<file path="src/rtl/sar_pkg.sv">
// Shared definitions for the SAR controller: state encoding and step weight table.
// step_weight() is the only source of DAC step weights for every SAR instance.
package sar_pkg;

  typedef enum logic [2:0] {
    S_IDLE,
    S_SAMPLE,
    S_STROBE,
    S_WAIT,
    S_DONE
  } sar_state_e;

  localparam int RED_NBITS  = 12;
  localparam int RED_NSTEPS = 14;

  // Sub-radix-2 table; entries sum to 4095 so the accumulator never overflows.
  localparam int unsigned RED_W [RED_NSTEPS] = '{
    1536, 1024, 640, 384, 224, 128, 72, 40, 22, 12, 6, 4, 2, 1
  };

  function automatic int unsigned step_weight(input int mode, input int nbits,
                                              input int nsteps, input int idx);
    int unsigned w;
    w = 0;
    if (idx >= 0 && idx < nsteps) begin
      if (mode == 0)
        w = 32'd1 << (nbits - 1 - idx);
      else if (idx < RED_NSTEPS)
        w = RED_W[idx];
    end
    return w;
  endfunction

endpackage

</file>
<file path="src/rtl/sar_step_timer.sv">
// Down-counter shared by the sample window and the comparator wait.
// tc is high while the count sits at zero; load takes priority over counting.
module sar_step_timer #(
  parameter int W = 3
) (
  input  logic         clkin,
  input  logic         rst,
  input  logic         load,
  input  logic [W-1:0] load_val,
  output logic         tc
);

  logic [W-1:0] cnt;

  always_ff @(posedge clkin or negedge rst) begin
    if (!rst)
      cnt <= '0;
    else if (load)
      cnt <= load_val;
    else if (cnt != '0)
      cnt <= cnt - 1'b1;
  end

  assign tc = (cnt == '0);

endmodule

</file>
<file path="src/rtl/sar_ctrl_param.sv">
// Parametrised SAR conversion controller: sample, strobe/wait per step, done.
// Exports the final code and the raw MSB-first decision bits for calibration.
module sar_ctrl_param
  import sar_pkg::*;
#(
  parameter int NBITS         = 12,
  parameter int NSTEPS        = 14,
  parameter int STEP_MODE     = 1,
  parameter int SAMPLE_CYCLES = 4,
  parameter int COMP_LAT      = 1
) (
  input  logic              clkin,
  input  logic              rst,
  input  logic              start,
  input  logic              cont,
  input  logic              abort,
  output logic              sample,
  output logic              comp_strobe,
  input  logic              comp_in,
  output logic [NBITS-1:0]  dac_value,
  output logic              busy,
  output logic              done,
  output logic [NBITS-1:0]  result,
  output logic [NSTEPS-1:0] dec_bits
);

  localparam int PW   = (NSTEPS > 1) ? $clog2(NSTEPS) : 1;
  localparam int TMAX = (SAMPLE_CYCLES > COMP_LAT) ? SAMPLE_CYCLES : COMP_LAT;
  localparam int TW   = $clog2(TMAX + 1);

  if (STEP_MODE == 0 && NSTEPS != NBITS) begin : g_err_bin
    $error("sar_ctrl_param: binary weighting needs NSTEPS == NBITS");
  end
  if (STEP_MODE != 0 && (NBITS != RED_NBITS || NSTEPS != RED_NSTEPS)) begin : g_err_red
    $error("sar_ctrl_param: redundant table only defined for 12 bits / 14 steps");
  end
  if (SAMPLE_CYCLES < 1 || COMP_LAT < 1) begin : g_err_tim
    $error("sar_ctrl_param: SAMPLE_CYCLES and COMP_LAT must be >= 1");
  end

  sar_state_e        state;
  logic [NBITS-1:0]  acc;
  logic [PW-1:0]     ptr;
  logic [NSTEPS-1:0] shreg;
  logic [NSTEPS-1:0] shreg_nxt;
  logic [NBITS-1:0]  w_cur;
  logic [NBITS-1:0]  acc_add;
  logic              tload;
  logic [TW-1:0]     tval;
  logic              tc;

  assign w_cur     = NBITS'(step_weight(STEP_MODE, NBITS, NSTEPS, int'(ptr)));
  assign acc_add   = acc + w_cur;
  assign dac_value = acc_add;
  assign shreg_nxt = {shreg[NSTEPS-2:0], comp_in};

  // Timer is (re)loaded on every entry into SAMPLE or WAIT.
  always_comb begin
    tload = 1'b0;
    tval  = TW'(SAMPLE_CYCLES - 1);
    if (!abort) begin
      if ((state == S_IDLE && start) || (state == S_DONE && cont)) begin
        tload = 1'b1;
      end else if (state == S_STROBE) begin
        tload = 1'b1;
        tval  = TW'(COMP_LAT - 1);
      end
    end
  end

  sar_step_timer #(.W(TW)) u_timer (
    .clkin    (clkin),
    .rst      (rst),
    .load     (tload),
    .load_val (tval),
    .tc       (tc)
  );

  always_ff @(posedge clkin or negedge rst) begin
    if (!rst) begin
      state       <= S_IDLE;
      acc         <= '0;
      ptr         <= '0;
      shreg       <= '0;
      sample      <= 1'b0;
      comp_strobe <= 1'b0;
      busy        <= 1'b0;
      done        <= 1'b0;
      result      <= '0;
      dec_bits    <= '0;
    end else begin
      comp_strobe <= 1'b0;
      done        <= 1'b0;
      if (abort) begin
        state  <= S_IDLE;
        sample <= 1'b0;
        busy   <= 1'b0;
        acc    <= '0;
        ptr    <= '0;
      end else begin
        case (state)
          S_IDLE: if (start) begin
            state  <= S_SAMPLE;
            sample <= 1'b1;
            busy   <= 1'b1;
            acc    <= '0;
            ptr    <= '0;
            shreg  <= '0;
          end
          S_SAMPLE: if (tc) begin
            state       <= S_STROBE;
            sample      <= 1'b0;
            comp_strobe <= 1'b1;
          end
          S_STROBE: state <= S_WAIT;
          S_WAIT: if (tc) begin
            if (comp_in) acc <= acc_add;
            shreg <= shreg_nxt;
            if (ptr == PW'(NSTEPS - 1)) begin
              state    <= S_DONE;
              done     <= 1'b1;
              result   <= comp_in ? acc_add : acc;
              dec_bits <= shreg_nxt;
            end else begin
              ptr         <= ptr + 1'b1;
              state       <= S_STROBE;
              comp_strobe <= 1'b1;
            end
          end
          S_DONE: begin
            acc <= '0;
            ptr <= '0;
            if (cont) begin
              state  <= S_SAMPLE;
              sample <= 1'b1;
              shreg  <= '0;
            end else begin
              state <= S_IDLE;
              busy  <= 1'b0;
            end
          end
          default: begin
            state  <= S_IDLE;
            sample <= 1'b0;
            busy   <= 1'b0;
          end
        endcase
      end
    end
  end

endmodule
</file>
<file path="config.mk">
export PLATFORM = asap7
export DESIGN_NAME = sar_ctrl_param
export DESIGN_NICKNAME = d
export VERILOG_FILES = /design/src/rtl/sar_pkg.sv /design/src/rtl/sar_step_timer.sv /design/src/rtl/sar_ctrl_param.sv
export SDC_FILE = /design/constraint.sdc
export NUM_CORES = 1
export LEC_CHECK = 0
export CAP_MARGIN = 10
export CORE_UTILIZATION = 64
export CORNER = BC
export DETAILED_ROUTE_END_ITERATION = 10
export DONT_BUFFER_PORTS = 1
export PLACE_DENSITY = 0.82
export SLEW_MARGIN = 20
export SYNTH_ARGS = -nofsm -noshare
export SYNTH_HDL_FRONTEND = slang
export SYNTH_SLANG_ARGS = --single-unit
</file>
<file path="constraint.sdc">
# times in ps, capacitances in fF
create_clock -name clkin -period 347 [get_ports clkin]
set_input_delay 17.35 -clock clkin [delete_from_list [all_inputs] [get_ports clkin]]
set_output_delay 17.35 -clock clkin [all_outputs]
set_load 2 [all_outputs]
</file>
==> results of run 1 <==
registers in the layout, summed over array words and instances, names as in the netlist:
register     flops
dec_bits        14
shreg           13
acc             12
result          12
ptr              4
state            3
u_timer.cnt      3
busy             1
comp_strobe      1
done             1
sample           1
how the worst min path moves through the flow:
stage          startpoint               endpoint  cells past startpoint
2_1_floorplan         rst     acc[0]$_DFFE_PN0P_                      0
6_report          comp_in     acc[3]$_DFFE_PN0P_                      3
4_1_cts           comp_in  result[9]$_DFFE_PN0P_                      4
5_1_grt              cont       busy$_DFFE_PN0P_                      3
3_5_place_dp          rst       busy$_DFFE_PN0P_                      0
3_3_place_gp          rst       busy$_DFFE_PN0P_                      0
Yosys cell counts (2+ instances only):
master                    n
AO22x1_ASAP7_75t_R        2
XNOR2x1_ASAP7_75t_R       3
BUFx6f_ASAP7_75t_R        4
NAND3x1_ASAP7_75t_R       2
OR4x1_ASAP7_75t_R         6
AOI21x1_ASAP7_75t_R       8
BUFx2_ASAP7_75t_R        18
OA211x2_ASAP7_75t_R      14
OAI22x1_ASAP7_75t_R       4
AO32x1_ASAP7_75t_R        6
AND4x1_ASAP7_75t_R        4
NOR2x1_ASAP7_75t_R       17
INVx1_ASAP7_75t_R        54
AO221x1_ASAP7_75t_R       5
BUFx3_ASAP7_75t_R         7
BUFx4f_ASAP7_75t_R        4
OR3x1_ASAP7_75t_R        34
NAND2x1_ASAP7_75t_R      35
AO31x2_ASAP7_75t_R        2
AND2x2_ASAP7_75t_R       22
AO21x1_ASAP7_75t_R       33
AOI22x1_ASAP7_75t_R       3
NOR3x1_ASAP7_75t_R        2
OA21x2_ASAP7_75t_R       29
AOI211x1_ASAP7_75t_R      3
XNOR2x2_ASAP7_75t_R      18
XOR2x2_ASAP7_75t_R        4
OA22x2_ASAP7_75t_R        5
OAI21x1_ASAP7_75t_R      26
DFFASRHQNx1_ASAP7_75t_R  65
AND3x1_ASAP7_75t_R       18
OR2x2_ASAP7_75t_R         6
per-stage QoR:
step                      hold slack (ps)  cells  setup WS [ps]
final                               3.496    618          8.464
after CTS                          0.1298    614          7.461
after global placement              2.035    588          50.95
after global routing                2.655    618         0.9223
after floorplan                    0.4465    539          21.48
after detailed placement            1.584    588          47.33
worst min-delay path, stage by stage:
cell and delay, ps:
INVx1_ASAP7_75t_R 21, OAI21x1_ASAP7_75t_R 20, OAI22x1_ASAP7_75t_R 6
kinds of logic (layout without fill, tap and decap cells):
logic type | after synthesis | in the layout | share of synthesized area [%]
and+or+nand+nor | 150 | 150 | 21.27
AOI/OAI and AO/OA | 143 | 143 | 25.29
buffers and inverters | 89 | 96 | 8.459
DFF | 65 | 65 | 38.12
xor gates and xnor gates | 25 | 25 | 6.271
adders and majority gates | 2 | 2 | 0.5188
other | 1 | 65 | 0.06767
area by class of cell:
class | instances | share of cell area, %
clock buffer | 9 | 0.9319
clock inverter | 7 | 1.615
inverter | 56 | 3.541
multi-input combinational | 320 | 48.97
sequential | 65 | 35.00
tap | 72 | 2.982
tie | 65 | 4.038
timing repair buffer | 24 | 2.920
power groups by stage:
stage / clock, W / sequential (W) / combinational (W)
finish: 0.000179 / 0.000207 / 0.000192
global route: 0.000188 / 0.000208 / 0.000199
CTS: 0.000180 / 0.000207 / 0.000190
detailed placement: 0 / 0.000213 / 0.000175
global placement: 0 / 0.000212 / 0.000173
floorplan: 0 / 0.000208 / 0.000175
timing repair:
action | CTS | global route
hold buffers | 10 | 1
endpoints found under the setup margin | 0 | 1
endpoints found under the hold margin | 101 | 1
resized for setup | 0 | 2
setup buffers | 0 | 3
metal layers:
metal | track usage [%] | wire [um]
M7 | 0 | 0
M5 | 2.189 | 25
M6 | 0 | 0
M4 | 3.231 | 150
M2 | 24.75 | 444
M3 | 20.85 | 625
==> flow_metrics.env, run 1 <==
export IMPL_status="completed"
export IMPL_p_leak_nw=39.03
export IMPL_vdd_drop_max_mv=2.753
export IMPL_multi_input_combinational_cell_area_sq_um=34.48
export IMPL_rsz0062_at_grt="false"
export IMPL_report_final_slew_viol_count=0
export IMPL_crit_path_top_delay_cell="DFFASRHQNx1_ASAP7_75t_R"
export IMPL_tritoncts="done"
export IMPL_power_share_clock_pct=30.9
export IMPL_place_area_sq_um=67.49
export IMPL_final_setup_skew_ps=5.221
export IMPL_setup_tns_ps=0
export IMPL_synthCells=475
export IMPL_design_core_area_sq_um=97.10
export IMPL_initial_utilization_pct=66.56
export IMPL_most_common_layout_cells="65 x DFFASRHQNx1_ASAP7_75t_R, 65 x TIEHIx1_ASAP7_75t_R, 54 x INVx1_ASAP7_75t_R"
export IMPL_cts_buffers=9
export IMPL_synth_cell_types=44
export IMPL_critical_path_endpoint="dac_value[9]"
export IMPL_final_design_area_no_fill_sq_um=70.41
export IMPL_finalCoreUtilization_pct=72.51
export IMPL_ys_async_sr_fraction_pct=100.0
export IMPL_timing_critical_path_slowest_cell_delay_ps=47
export IMPL_drv_cap=0
export IMPL_hold_path_class="in2reg"
export IMPL_grtUsageTotal_pct=10.43
export IMPL_antenna_diode_count=0
export IMPL_netlist_area_sq_um=64.63
export IMPL_fmaxAchievable_mhz=2954
export IMPL_row_count=36
export IMPL_worst_slew_pin_slew_ps=211.9
export IMPL_drt_first_iter_violations=158
export IMPL_clk_transition_reported_paths_ps=31
export IMPL_p_sw_w=0.0002541
export IMPL_max_slew_margin_pct=33.77
export IMPL_synthesis_yosys_warnings=1
export IMPL_startpoint_type="register"
export IMPL_die_w_um=12.05
export IMPL_timing_critical_path_fanout_max=18
export IMPL_finalWorstPathRequiredPeriod_ps=338.5
export IMPL_layout_area_overhead_vs_synth_pct=8.933
export IMPL_area_of_the_die_sq_um=145.2
export IMPL_grt_pass1_vias=4023
export IMPL_dpl_hpwl_um=879.9
export IMPL_gp_routability_congestion=0.5929
export IMPL_postSynthRegisterBits=65
export IMPL_detail_route_vias_per_cell=7.422
export IMPL_final_net_count=548
export IMPL_power_w=0.0005779
export IMPL_io_buffer_count=0
export IMPL_pin_count_of_the_biggest_net_entering_global_routing=66
export IMPL_synth_seq_area_share_pct=38.12
export IMPL_post_synth_main_area_contributors="DFFASRHQNx1_ASAP7_75t_R 38%, NAND2x1_ASAP7_75t_R 4.7%, OAI21x1_ASAP7_75t_R 4.7%"
export IMPL_netSwitchingFraction_pct=43.97
export IMPL_report_final_hold_viol_count=0
export IMPL_syn_area_per_cell_sq_um=0.1361
export IMPL_setup_violations=0
export IMPL_wl_per_cell_um=2.015
export IMPL_cellPowerDensity_nw_per_um2=8208
export IMPL_ctsRootBufferMaster="BUFx2_ASAP7_75t_R"
export IMPL_synth_main_ff_cell="DFFASRHQNx1_ASAP7_75t_R"
export IMPL_remaining_drc_errors=0
export IMPL_share_seq_of_total_power_pct=35.8
export IMPL_htree_levels=3
export IMPL_timing_rr_start="ptr[1]$_DFFE_PN0P_"
export IMPL_critical_path_arrival_ps=321
export IMPL_crit_family="simple AND/OR/NAND/NOR gates"
export IMPL_r2r_worst_path_cells=11
export IMPL_path_cells="BUFx3, INVx3, OR4x1, AND3x1, OR3x1, AND3x4, OAI21x1, AND2x2, XNOR2x2"
export IMPL_ff2ff_setup_slack_ps=45
export IMPL_cp_num_buf_inv=2
export IMPL_final_antenna_net_count=0
export IMPL_gate_power_share_pct=33.2
export IMPL_worstSkewPairLatency_ps=48
export IMPL_vias=4587
export IMPL_floorplan_io_pins=48
export IMPL_drive_above_1_share_pct=27.29
export IMPL_critical_path_startpoint="ptr[2]$_DFFE_PN0P_"
export IMPL_synth_top_area_share_pct=38.12
export IMPL_post_synth_top_area_cell="DFFASRHQNx1_ASAP7_75t_R"
export IMPL_crit_type="reg2out"
export IMPL_detailedRoute_firstPassIterationCount=4
export IMPL_req_time_crit_path_ps=330
export IMPL_postRouteWirelength_um=1245
export IMPL_finalCritPeriodShare_pct=97.56
export IMPL_gr_total_overflow=0
export IMPL_clk_path_buf_depth=2
export IMPL_num_fill_cells=507
export IMPL_regArea_sq_um=24.64
export IMPL_worst_r2r_endpoint="acc[8]$_DFFE_PN0P_"
export IMPL_grt_pass1_wl_um=2005
export IMPL_endpoint_kind="output port"
export IMPL_int_pwr_w=0.0003237
export IMPL_cp_depth=9
export IMPL_cts_sinks=65
export IMPL_die_h_um=12.05
(Power assumes the default switching activity.)
==> run 2: changes to the inputs <==
- CAP_MARGIN: 10 -> 20
- CORE_UTILIZATION: 64 -> 69
- PLACE_DENSITY: 0.82 -> 0.88
- clock period: 347 -> 415 ps (I/O delays scaled with it)
==> run 2 against run 1 <==
Net effect:
- clock skew fell by 1.2 ps
- core utilization rose by 4.2 points
- largest power group unchanged
- die area decreased by 6.1%
- combinational power decreased by 16%
- worst hold slack lost 1.2 ps
- routed wire length is 0.56% lower
- cell area fell by 1.0%
- critical endpoint is now dac_value[10]
- clock-buffer cell count up 1
==> flow_metrics.env, run 2 (same netlist as run 1, synthesis figures left out) <==
export IMPL_status="completed"
export IMPL_critical_path_arrival_ps=358
export IMPL_finalCoreUtilization_pct=76.73
export IMPL_detailedRoute_firstPassIterationCount=5
export IMPL_rsz0062_at_grt="false"
export IMPL_area_of_the_die_sq_um=136.4
export IMPL_crit_type="reg2out"
export IMPL_layout_area_overhead_vs_synth_pct=7.828
export IMPL_htree_levels=3
export IMPL_path_cells="BUFx3, OR4x1, OR2x2, FAx1, AO22x1, OAI21x1, AO221x1, OA211x2, AO21x1, XNOR2x1"
export IMPL_num_fill_cells=436
export IMPL_floorplan_io_pins=48
export IMPL_vias=4617
export IMPL_die_h_um=11.68
export IMPL_remaining_drc_errors=0
export IMPL_finalCritPeriodShare_pct=91.22
export IMPL_clk_transition_reported_paths_ps=29
export IMPL_final_setup_skew_ps=4.066
export IMPL_regArea_sq_um=24.64
export IMPL_dpl_hpwl_um=900.8
export IMPL_netSwitchingFraction_pct=42.37
export IMPL_timing_critical_path_fanout_max=20
export IMPL_timing_rr_start="ptr[3]$_DFFE_PN0P_"
export IMPL_timing_hold_worst_start="comp_in"
export IMPL_row_count=35
export IMPL_cts_repair_resized=0
export IMPL_biggest_registers_after_layout="dec_bits (14), shreg (13)"
export IMPL_max_slew_margin_pct=30.43
export IMPL_endpoint_kind="output port"
export IMPL_cellPowerDensity_nw_per_um2=7035
export IMPL_fmaxAchievable_mhz=2642
export IMPL_report_final_slew_viol_count=0
export IMPL_cts_sinks=65
export IMPL_final_net_count=540
export IMPL_timing_final_ws_setup_ps=36.43
export IMPL_tritoncts="done"
export IMPL_most_common_layout_cells="65 x DFFASRHQNx1_ASAP7_75t_R, 65 x TIEHIx1_ASAP7_75t_R, 54 x INVx1_ASAP7_75t_R"
export IMPL_globalRoutem3Util_pct=22.89
export IMPL_setup_violations=0
export IMPL_p_leak_nw=38.18
export IMPL_worstSkewPairLatency_ps=48
export IMPL_req_time_crit_path_ps=394
export IMPL_int_pwr_w=0.0002825
export IMPL_drive_above_1_share_pct=26.21
export IMPL_worstHoldEndpoint="acc[11]$_DFFE_PN0P_"
export IMPL_gate_power_share_pct=32.7
export IMPL_p_sw_w=0.0002078
export IMPL_initial_utilization_pct=71.16
export IMPL_finalWorstPathRequiredPeriod_ps=378.6
export IMPL_io_buffer_count=0
export IMPL_largest_register="dec_bits"
export IMPL_worst_r2r_endpoint="acc[8]$_DFFE_PN0P_"
export IMPL_hold_path_depth=3
export IMPL_vdd_drop_max_mv=2.317
export IMPL_postRouteWirelength_um=1238
export IMPL_dpl_ws_ps=81.48
export IMPL_detail_route_vias_per_cell=7.594
export IMPL_drv_cap=0
export IMPL_antenna_diode_count=0
export IMPL_final_antenna_net_count=0
export IMPL_grt_max_usage_layer="M2"
export IMPL_multi_input_combinational_cell_area_sq_um=34.48
export IMPL_grt_util_m4_pct=3.399
export IMPL_largest_register_ffs=14
export IMPL_clk_path_buf_depth=2
export IMPL_die_w_um=11.68
export IMPL_grtUsageTotal_pct=11.26
export IMPL_drt_first_iter_violations=93
export IMPL_grt_pass1_wl_um=1979
export IMPL_power_share_clock_pct=31.9
export IMPL_pin_count_of_the_biggest_net_entering_global_routing=66
export IMPL_cts_buffers=9
export IMPL_report_final_hold_viol_count=0
export IMPL_place_area_sq_um=67.08
export IMPL_share_seq_of_total_power_pct=35.3
export IMPL_post_cts_setup_buffers=0
export IMPL_startpoint_type="register"
export IMPL_timing_critical_path_slowest_cell_delay_ps=49
export IMPL_worst_slew_pin_slew_ps=222.6
export IMPL_ctsRootBufferMaster="BUFx2_ASAP7_75t_R"
export IMPL_crit_path_top_delay_cell="OR4x1_ASAP7_75t_R"
export IMPL_gp_routability_congestion=0.6062
export IMPL_global_route_usage_m2_pct=25.66
export IMPL_setup_tns_ps=0
export IMPL_r2r_worst_path_cells=11
export IMPL_wl_per_cell_um=2.036
export IMPL_grt_pass1_vias=4060
export IMPL_hold_path_class="in2reg"
export IMPL_gr_total_overflow=0
export IMPL_design_core_area_sq_um=90.83
export IMPL_ff2ff_setup_slack_ps=72
export IMPL_final_design_area_no_fill_sq_um=69.69
run 2: cell types whose count changed in the layout (fill, tap and decap cells not counted), sizes merged:
cell,before,now
BUF,33,26
INV,61,60
run 2: critical path, delay by kind of cell, from the launching register on:
family	cells	cell delay [ps]
compound gates	5	109
simple gates	2	76
flops	1	44
fa+ha+maj	1	29
buf+inv	1	27
xor+xnor	1	20
run 2: per-stage QoR:
step / hold WS [ps] / total power (W) / instances
floorplan: 3.847 / 0.0003197 / 539
global placement: 5.990 / 0.0003221 / 582
detailed placement: 5.290 / 0.0003246 / 582
CTS: 1.832 / 0.0004884 / 607
global route: 0.3725 / 0.0005065 / 608
finish: 2.322 / 0.0004903 / 608
run 2: power groups by stage:
stage	logic, W	registers (W)	clock network (W)
after floorplan	0.000146	0.000174	0
after global placement	0.000145	0.000177	0
after detailed placement	0.000147	0.000178	0
after CTS	0.000158	0.000173	0.000157
after global routing	0.000166	0.000174	0.000166
final	0.000161	0.000173	0.000157
run 2: metal layers:
metal | routed length [um] | share of wire (%) | up-vias
M6 | 0 | 0 | 0
M1 | - | - | 1668
M4 | 191 | 15 | 41
M2 | 385 | 31 | 2485
M5 | 32 | 2.6 | 2
M3 | 627 | 51 | 421
M7 | 0 | 0 | -
run 2: final cells by class:
type	count	share of cell area [%]
Multi-Input combinational cell	320	49.48
Sequential cell	65	35.36
Tie cell	65	4.079
Inverter	56	3.577
Tap cell	70	2.929
Timing Repair Buffer	16	1.883
Clock inverter	6	1.423
Clock buffer	10	1.276
run 2: worst max path at each step:
| stage | to | slack, ps | cells after the start | startpoint |
|---|---|---|---|---|
| after CTS | dac_value[10] | 38 | 10 | ptr[3]$_DFFE_PN0P_ |
| after global placement | acc[8]$_DFFE_PN0P_ | 88 | 11 | ptr[2]$_DFFE_PN0P_ |
| final | dac_value[10] | 36 | 10 | ptr[3]$_DFFE_PN0P_ |
| after detailed placement | acc[8]$_DFFE_PN0P_ | 81 | 11 | ptr[3]$_DFFE_PN0P_ |
| after global routing | dac_value[10] | 26 | 10 | ptr[3]$_DFFE_PN0P_ |
| after floorplan | acc[8]$_DFFE_PN0P_ | 89 | 12 | ptr[2]$_DFFE_PN0P_ |
run 2: timing repair:
action	in CTS	in global routing
setup endpoints to repair	0	0
hold endpoints to repair	97	1
hold buffers	9	1
